### src/rtl/pipe_pkg.sv
// Shared pipeline types for hazard/forwarding control: forward-select encoding,
// in-flight destination slot, and the slot-match helper.
package pipe_pkg;

  localparam int unsigned REG_W = 5;
  localparam logic [REG_W-1:0] REG_ZERO = 5'd0;

  typedef enum logic [1:0] {
    FWD_RF  = 2'b00,
    FWD_MEM = 2'b01,
    FWD_WB  = 2'b10
  } fwd_sel_t;

  typedef struct packed {
    logic             valid;
    logic [REG_W-1:0] rd;
    logic             is_load;
    logic             wr;
  } inflight_t;

  localparam inflight_t SLOT_EMPTY = '{valid: 1'b0, rd: REG_ZERO, is_load: 1'b0, wr: 1'b0};

  // x0 is hardwired, so it never creates a dependency
  function automatic logic slot_match(input logic [REG_W-1:0] src, input logic used,
                                      input inflight_t s);
    return used && (src != REG_ZERO) && s.valid && s.wr && (s.rd == src);
  endfunction

endpackage

### src/rtl/hazard_src_match.sv
// Per-source RAW check against the EX/MEM/WB slots: hazard flag, ID-stage
// forward select and the EX-stage select the operand needs one cycle later.
module hazard_src_match
  import pipe_pkg::*;
(
  input  logic [REG_W-1:0] i_src,
  input  logic             i_used,
  input  logic             i_early,
  input  inflight_t        i_ex,
  input  inflight_t        i_mem,
  input  inflight_t        i_wb,
  output logic             o_hazard,
  output fwd_sel_t         o_id_fwd,
  output fwd_sel_t         o_ex_fwd
);

  logic w_m_ex, w_m_mem, w_m_wb;

  assign w_m_ex  = slot_match(i_src, i_used, i_ex);
  assign w_m_mem = slot_match(i_src, i_used, i_mem);
  assign w_m_wb  = slot_match(i_src, i_used, i_wb);

  // Youngest match wins in every decision below
  always_comb begin
    o_hazard = 1'b0;
    o_id_fwd = FWD_RF;
    o_ex_fwd = FWD_RF;
    if (i_early) begin
      o_hazard = w_m_ex || (w_m_mem && i_mem.is_load);
    end else begin
      o_hazard = w_m_ex && i_ex.is_load;
    end
    if (i_early && !w_m_ex) begin
      if (w_m_mem) begin
        o_id_fwd = i_mem.is_load ? FWD_RF : FWD_MEM;
      end else if (w_m_wb) begin
        o_id_fwd = FWD_WB;
      end else begin
        o_id_fwd = FWD_RF;
      end
    end else begin
      o_id_fwd = FWD_RF;
    end
    // A WB producer is in the regfile by the time the operand reaches EX
    if (w_m_ex) begin
      o_ex_fwd = i_ex.is_load ? FWD_RF : FWD_MEM;
    end else if (w_m_mem) begin
      o_ex_fwd = FWD_WB;
    end else begin
      o_ex_fwd = FWD_RF;
    end
  end

endmodule

### src/rtl/id_hazard_ctrl.sv
// Hazard and forwarding controller for the five-stage pipeline.
// Optional stall counter port/logic enabled by HAZARD_PERF_EN.
module id_hazard_ctrl
  import pipe_pkg::*;
#(
  parameter int unsigned NREG  = 32,
  parameter int unsigned CNT_W = 32
) (
  input  logic                    clk,
  input  logic                    rst,
  input  logic                    id_valid,
  input  logic [$clog2(NREG)-1:0] id_rs1,
  input  logic [$clog2(NREG)-1:0] id_rs2,
  input  logic                    id_rs1_used,
  input  logic                    id_rs2_used,
  input  logic                    id_early_use,
  input  logic [$clog2(NREG)-1:0] id_rd,
  input  logic                    id_rd_wr,
  input  logic                    id_is_load,
  input  logic                    id_redirect,
  input  logic                    mem_busy,
  output logic                    stall_id,
  output logic                    if_flush,
  output logic [1:0]              id_fwd_a,
  output logic [1:0]              id_fwd_b,
  output logic [1:0]              ex_fwd_a,
  output logic [1:0]              ex_fwd_b,
  output logic                    ex_bubble
`ifdef HAZARD_PERF_EN
  ,
  output logic [CNT_W-1:0]        stall_cycles
`endif
);

  inflight_t r_ex, r_mem, r_wb;
  fwd_sel_t  r_ex_fwd_a, r_ex_fwd_b;
  logic      r_ex_bubble;

  logic      w_haz_a, w_haz_b, w_hazard, w_stall;
  fwd_sel_t  w_id_fwd_a, w_id_fwd_b, w_ex_fwd_a, w_ex_fwd_b;

  hazard_src_match u_match_rs1 (
    .i_src    (id_rs1),
    .i_used   (id_rs1_used),
    .i_early  (id_early_use),
    .i_ex     (r_ex),
    .i_mem    (r_mem),
    .i_wb     (r_wb),
    .o_hazard (w_haz_a),
    .o_id_fwd (w_id_fwd_a),
    .o_ex_fwd (w_ex_fwd_a)
  );

  hazard_src_match u_match_rs2 (
    .i_src    (id_rs2),
    .i_used   (id_rs2_used),
    .i_early  (id_early_use),
    .i_ex     (r_ex),
    .i_mem    (r_mem),
    .i_wb     (r_wb),
    .o_hazard (w_haz_b),
    .o_id_fwd (w_id_fwd_b),
    .o_ex_fwd (w_ex_fwd_b)
  );

  assign w_hazard  = id_valid && (w_haz_a || w_haz_b);
  assign w_stall   = mem_busy || w_hazard;
  assign stall_id  = w_stall;
  assign if_flush  = id_valid && id_redirect && !w_stall;
  assign id_fwd_a  = w_id_fwd_a;
  assign id_fwd_b  = w_id_fwd_b;
  assign ex_fwd_a  = r_ex_fwd_a;
  assign ex_fwd_b  = r_ex_fwd_b;
  assign ex_bubble = r_ex_bubble;

  // Slot shift; mem_busy freezes everything, a hazard injects an EX bubble
  always_ff @(posedge clk or posedge rst) begin
    if (rst) begin
      r_ex        <= SLOT_EMPTY;
      r_mem       <= SLOT_EMPTY;
      r_wb        <= SLOT_EMPTY;
      r_ex_fwd_a  <= FWD_RF;
      r_ex_fwd_b  <= FWD_RF;
      r_ex_bubble <= 1'b1;
    end else if (!mem_busy) begin
      r_mem <= r_ex;
      r_wb  <= r_mem;
      if (w_hazard) begin
        r_ex        <= SLOT_EMPTY;
        r_ex_fwd_a  <= FWD_RF;
        r_ex_fwd_b  <= FWD_RF;
        r_ex_bubble <= 1'b1;
      end else begin
        r_ex        <= '{valid: id_valid, rd: id_rd, is_load: id_is_load, wr: id_rd_wr};
        r_ex_fwd_a  <= id_valid ? w_ex_fwd_a : FWD_RF;
        r_ex_fwd_b  <= id_valid ? w_ex_fwd_b : FWD_RF;
        r_ex_bubble <= !id_valid;
      end
    end
  end

`ifdef HAZARD_PERF_EN
  logic [CNT_W-1:0] r_stall_cycles;

  // Stall cycle counter, wraps naturally
  always_ff @(posedge clk or posedge rst) begin
    if (rst) begin
      r_stall_cycles <= '0;
    end else if (w_stall) begin
      r_stall_cycles <= r_stall_cycles + {{(CNT_W-1){1'b0}}, 1'b1};
    end
  end

  assign stall_cycles = r_stall_cycles;
`endif

endmodule

### config.mk
export PLATFORM = asap7
export DESIGN_NAME = id_hazard_ctrl
export DESIGN_NICKNAME = d
export VERILOG_FILES = /design/src/rtl/pipe_pkg.sv /design/src/rtl/hazard_src_match.sv /design/src/rtl/id_hazard_ctrl.sv
export SDC_FILE = /design/constraint.sdc
export NUM_CORES = 1
export LEC_CHECK = 0
export BUFFER_PORTS_ARGS = -buffer_cell BUFx2_ASAP7_75t_R
export CAP_MARGIN = 10
export CORE_UTILIZATION = 55
export CORNER = WC
export DETAILED_ROUTE_END_ITERATION = 8
export PLACE_DENSITY = 0.79
export SYNTH_ARGS = -nofsm -noshare
export SYNTH_HDL_FRONTEND = slang
export SYNTH_SLANG_ARGS = --single-unit
### constraint.sdc
# times in ps, capacitances in fF
create_clock -name clk -period 580 [get_ports clk]
set_input_delay 58 -clock clk [delete_from_list [all_inputs] [get_ports clk]]
set_output_delay 58 -clock clk [all_outputs]
set_load 2 [all_outputs]
==> out/summary.txt, run 1 <==
I/O pin count = 36
die footprint = 85.7 µm²
Layout Skew = 8.30 ps
routed wire length = 553 µm
Tmin final = 556 ps
number of DRC markers in iteration 0 = 35
GRT overflow = 0
status = finished clean
vias = 2071
Die Ht = 9.26 µm
top post-synthesis cells by area = DFFASRHQNx1 (37%), XOR2x2 (16%), AND2x2 (6.9%)
RD Place Congestion = 0.561
Mean Syn Cell Area = 0.143 µm²
largest net degree at the start of global routing = 37
Final Net Count = 291
port buffer count = 35
share of layout cells above drive strength 1 = 0.460
CTS tree = built
total iterations of the first detailed-routing run = 2
CTS max path bufs = 2
row count = 26
first-pass GRT wire length = 908 µm
Synth Register Bits = 28
share of the synthesized area in the top cell type = 0.366
Max-Cap Viols = 0
HP Class = input pin to register
register area share after synthesis = 0.366
largest area contributor in the netlist = DFFASRHQNx1
worst setup path category = register to output port
critical path's slowest cell = DFFASRHQNx1
cell count after synthesis = 203
Final period util = 0.959
final slew viol count = 0
initial core utilization = 0.575
Wirelength per Cell = 1.74 µm
CTS sink cnt = 28
CTS H-tree lvls = 1
DP HPWL = 451 µm
vias per cell = 6.53
Worst Hold Margin = 17.0 ps
Die Wd = 9.26 µm
Pleak = 0.315 µW
Slew headroom = 0.361
Area Growth Syn to Fin = 17.7%
Clk pin slew, worst setup/hold paths = 71 ps
Post-DRT Antenna Nets = 0
Synth Cell Area = 29.0 µm²
Worst-Margin Slew = 204 ps
Worst VDD drop = 958 µV
Final Setup Violations = 0
pwr/cell area = 3040 nW/µm²
FMAX = 1800 MHz
max incr delay on CP = 123 ps
worst path cell trace = BUFx2 > AOI22x1 > OA211x2 > AO32x1 > AOI22x1 > NAND2x1 > BUFx2
n_diodes = 0
root buf cell = BUFx2
Core Area = 50.4 µm²
# DRC = 0
CP max FO = 8
Cell variety after synth = 26
yosys warns = 1
Fin. Hold Viols = 0
cts bufs inserted = 3
latest clock arrival within the worst-skew pair = 78 ps
nature of the critical path endpoint = output port
RSZ-0062 raised after global routing = false
WP data required = 522 ps
global-route usage over all layers = 0.0824
CP Data Arrival Time = 498 ps
Worst Setup Start Kind = register
number of global-route vias before repair = 1925
setup_tns = 0 ps
worst max-delay path, delay by kind of cell, from the launching register on:
family / cells / cell delay (ps)
AND/OR/NAND/NOR: 1 / 23
buffers and inverters: 2 / 82
flip-flops: 1 / 123
AO/OA/AOI/OAI: 4 / 192
cells by family after synthesis:
family | share of synthesized area
other | 0.00151
XOR/XNOR | 0.161
flip-flops | 0.366
buffers and inverters | 0.0705
AND/OR/NAND/NOR | 0.240
AO/OA/AOI/OAI | 0.162
stage by stage:
stage / setup WS [ps] / util / total power (µW) / area [µm²] / cells
6_report: 23.5 / 0.676 / 104 / 34.1 / 317
5_1_grt: 0.413 / 0.676 / 107 / 34.1 / 317
4_1_cts: 18.4 / 0.669 / 103 / 33.7 / 312
3_5_place_dp: 121 / 0.660 / 81.7 / 33.3 / 307
3_3_place_gp: 124 / 0.660 / 81.3 / 33.3 / 307
2_1_floorplan: 167 / - / 76.1 / 30.2 / 230
placed cells by master (no fill, tap or decap):
cell type,netlist,routed
AND2x2,23,23
AND3x1,11,11
AND4x1,9,9
AND5x1,4,4
AO21x1,1,1
AO22x1,1,1
AO22x2,7,7
AO32x1,5,5
AOI21x1,7,7
AOI22x1,4,4
BUFx2,6,47
BUFx8,0,1
DFFASRHQNx1,28,28
INVx1,20,20
NAND2x1,16,16
NAND3x1,2,2
NOR2x1,2,2
NOR3x1,1,1
OA211x2,1,1
OA21x2,12,12
OAI21x1,1,1
OR2x2,2,2
OR5x1,3,3
TIEHIx1,1,28
XOR2x2,29,29
synthesized netlist by cell type:
cell / number
OR2x2: 2
OAI21x1: 1
AND3x1: 11
AND2x2: 23
DFFASRHQNx1: 28
NAND3x1: 2
AO21x1: 1
AO32x1: 5
AOI21x1: 7
AO22x1: 1
OR5x1: 3
BUFx2: 6
OA211x2: 1
OA21x2: 12
AND5x1: 4
AND4x1: 9
NAND2x1: 16
NOR2x1: 2
NOR3x1: 1
BUFx3: 5
BUFx6f: 2
TIEHIx1: 1
XOR2x2: 29
AO22x2: 7
INVx1: 20
AOI22x1: 4
routing by layer:
layer	GRT usage	routed length [µm]	vias to the layer above
M1	-	-	785
M2	0.201	220	1125
M3	0.159	256	136
M4	0.0146	52	25
M5	0.0291	24	0
M6	0	0	0
M7	0	0	-
report_power, final:
group          internal (µW)  switching (µW)  total (µW)
registers               40.4            5.79        46.2
clock network           8.75            13.1        21.9
logic                   20.6            14.8        35.6
registers in the layout (all words and copies together) (netlist names):
signal	cells
r_wb	7
r_mem	8
ex_fwd_b	2
ex_bubble	1
r_ex	8
ex_fwd_a	2
cell type report:
cell class | instances | area [µm²]
tie | 28 | 1.22
inverter | 20 | 0.875
tap | 52 | 1.52
timing repair buffer | 44 | 3.21
fill | 265 | 16.3
clock buffer | 4 | 0.394
sequential | 28 | 10.6
multi-input combinational | 141 | 16.3
worst paths after layout:
| check | slack (ps) | cells after the start | to | start |
|---|---|---|---|---|
| max in group asynchronous | 409 | 4 | r_wb[6]$_DFFE_PP0N_ | rst |
| hold / removal | 17 | 3 | ex_fwd_a[0]$_DFFE_PP0N_ | id_early_use |
| setup / recovery | 24 | 7 | stall_id | r_ex[5]$_DFFE_PP0N_ |
| setup reg to reg | 143 | 6 | r_ex[0]$_DFFE_PP0N_ | r_ex[5]$_DFFE_PP0N_ |
| min in group asynchronous | 22 | 3 | r_wb[0]$_DFFE_PP0N_ | rst |
| hold reg to reg | 80 | 1 | ex_fwd_a[0]$_DFFE_PP0N_ | ex_fwd_a[0]$_DFFE_PP0N_ |
repair_timing:
action / 4_1_cts / 5_1_grt
hold buffers: 1 / 0
hold endpoints to repair: 8 / 0
resized for setup: 0 / 0
endpoints found under the setup margin: 0 / 2
setup buffers: 0 / 5
No activity file was read; power rests on OpenSTA's default activity.
==> run 2, diff against run 1 <==
--- a/config.mk
+++ b/config.mk
@@ -5,12 +5,12 @@
 export SDC_FILE = /design/constraint.sdc
 export NUM_CORES = 1
 export LEC_CHECK = 0
-export BUFFER_PORTS_ARGS = -buffer_cell BUFx2_ASAP7_75t_R
 export CAP_MARGIN = 10
 export CORE_UTILIZATION = 55
 export CORNER = WC
 export DETAILED_ROUTE_END_ITERATION = 8
-export PLACE_DENSITY = 0.79
+export DONT_BUFFER_PORTS = 1
+export PLACE_DENSITY = 0.73
 export SYNTH_ARGS = -nofsm -noshare
 export SYNTH_HDL_FRONTEND = slang
 export SYNTH_SLANG_ARGS = --single-unit
==> out/summary.txt, run 2 (synthesis gave the netlist of run 1 again) <==
Post-DRT Antenna Nets = 0 (unchanged)
Final Setup Violations = 0 (unchanged)
most common cell after layout, fill and taps aside = XOR2x2
nature of the critical path endpoint = output port
Net Sw Power = 31.3 µW (-7.1%)
number of DRC markers in iteration 0 = 48 (+37%)
CP Data Arrival Time = 483 ps (-15 ps)
top flop regs = r_ex x8, r_mem x8, r_wb x7
number of global-route vias before repair = 1938 (+0.68%)
RD Place Congestion = 0.591 (+5.3%)
register share of total power = 0.487 (+0.041)
setup_tns = 0 ps (unchanged)
worst setup path category = register to output port
Fin. Hold Viols = 0 (unchanged)
Hold Path End = ex_fwd_a[0]$_DFFE_PP0N_
part of the power in combinational logic = 0.335 (-0.008)
WP buf/inv = 0 (-2)
DP HPWL = 454 µm (+0.71%)
cts bufs inserted = 3 (unchanged)
cell count of the worst reg-to-reg path = 6 (unchanged)
critical path's slowest cell = DFFASRHQNx1
Final Power = 95.1 µW (-8.3%)
Worst-Margin Slew = 208 ps (+3.66 ps)
Die Wd = 9.26 µm (unchanged)
Clock power frac = 0.178 (-0.033)
Hold Buf Count CTS = 14 (+13)
Die Ht = 9.26 µm (unchanged)
initial core utilization = 0.575 (unchanged)
final slew viol count = 0 (unchanged)
worst path cell trace = XOR2x2 > AND5x1 > AO32x1 > AOI22x1 > NAND2x1
most frequent cells in the layout = XOR2x2 (29), DFFASRHQNx1 (28), TIEHIx1 (28)
total iterations of the first detailed-routing run = 4 (+2)
port buffer count = 0 (-100%)
max incr delay on CP = 133 ps (+10 ps)
RSZ-0062 raised after global routing = false
Post-Place Worst Slack = 139 ps (+18.5 ps)
WHS Path Cells = 3 (unchanged)
vias = 2009 (-3.0%)
pwr/cell area = 2980 nW/µm² (-1.9%)
Layout Skew = 8.40 ps (+0.0979 ps)
CTS H-tree lvls = 1 (unchanged)
global-route usage over all layers = 0.0853 (+0.00283)
Max-Cap Viols = 0 (unchanged)
r2r setup slk = 144 ps (+2 ps)
FMAX = 1850 MHz (+2.8%)
routed wire length = 588 µm (+6.3%)
# DRC = 0 (unchanged)
first-pass GRT wire length = 936 µm (+3.1%)
Worst VDD drop = 948 µV (-1.1%)
Wirelength per Cell = 2.04 µm (+17%)
CTS resizes = 0 (unchanged)
RR Startpoint = r_ex[5]$_DFFE_PP0N_
CTS sink cnt = 28 (unchanged)
Pleak = 0.274 µW (-13%)
I/O pin count = 36 (unchanged)
n_diodes = 0 (unchanged)
Core Area = 50.4 µm² (unchanged)
HP Class = input pin to register
latest clock arrival within the worst-skew pair = 76 ps (-2 ps)
root buf cell = BUFx2
internal power = 63.5 µW (-8.9%)
FF-to-FF End = ex_bubble$_DFFE_PP1N_
CTS tree = built
row count = 26 (unchanged)
Final period util = 0.933 (-0.0263)
Tmin final = 541 ps (-15.3 ps)
vias per cell = 6.98 (+6.8%)
CTS max path bufs = 2 (unchanged)
hold_sp = id_early_use
CP max FO = 8 (unchanged)
Clk pin slew, worst setup/hold paths = 70 ps (about the same)
share of layout cells above drive strength 1 = 0.394 (-0.0663)
WP data required = 522 ps (about the same)
Net Sw Frac = 0.329 (+0.00414)
non-filler instance count after layout = 288 (-9.1%)
die footprint = 85.7 µm² (unchanged)
Worst Setup Start Kind = register
Area Growth Syn to Fin = 10.1%
Post-Place Cells = 271 (-12%)
setup bufs post-CTS = 0 (unchanged)
final setup margin = 38.8 ps (+15.3 ps)
Slew headroom = 0.350 (-0.0115)
GRT overflow = 0 (unchanged)
delay-heaviest family, CP = flip-flops
Final Net Count = 263 (-9.6%)
largest net degree at the start of global routing = 37 (unchanged)
status = finished clean
run 2: cell count changes in the layout (fill, tap and decap cells not counted), sizes merged:
cell / before / now
BUF: 48 / 19
run 2: tightest hold or removal path: cells and delay by family:
family | cells | cell delay (ps)
simple gates | 1 | 29
buf+inv | 1 | 19
compound gates | 1 | 12
run 2: worst max-delay path by stage:
stage | start | to | cells past startpoint
2_1_floorplan | r_ex[5]$_DFFE_PP0N_ | stall_id | 5
3_3_place_gp | r_mem[3]$_DFFE_PP0N_ | stall_id | 5
3_5_place_dp | r_ex[5]$_DFFE_PP0N_ | stall_id | 5
4_1_cts | r_ex[5]$_DFFE_PP0N_ | stall_id | 5
5_1_grt | r_ex[5]$_DFFE_PP0N_ | stall_id | 5
6_report | r_ex[5]$_DFFE_PP0N_ | stall_id | 5
run 2: per-stage QoR:
stage | area (µm²) | hold slack (ps) | util
after floorplan | 30.2 | 77.2 | -
after global placement | 30.6 | 32.5 | 0.608
after detailed placement | 30.6 | 34.1 | 0.608
after CTS | 31.9 | 5.48 | 0.632
after global routing | 31.9 | 5.79 | 0.632
final | 31.9 | 5.30 | 0.632
run 2: power groups by stage:
stage | sequential (µW) | combinational, µW | clock (µW)
2_1_floorplan | 45.8 | 30.3 | 0
3_3_place_gp | 47.1 | 28.8 | 0
3_5_place_dp | 47.4 | 29.3 | 0
4_1_cts | 46.3 | 31.6 | 17.1
5_1_grt | 46.6 | 33.1 | 17.8
6_report | 46.3 | 31.9 | 16.9
run 2: layer usage:
layer / wire [µm] / GRT usage
M2: 209 / 0.182
M3: 284 / 0.174
M4: 66 / 0.0316
M5: 27 / 0.0291
M6: 0 / 0
M7: 0 / 0
run 2: area by class of cell:
class	count	area [µm²]
Tie cell	28	1.22
Clock buffer	3	0.219
Timing Repair Buffer	16	1.17
Inverter	20	0.875
Sequential cell	28	10.6
Fill cell	284	18.5
Multi-Input combinational cell	141	16.3
Tap cell	52	1.52
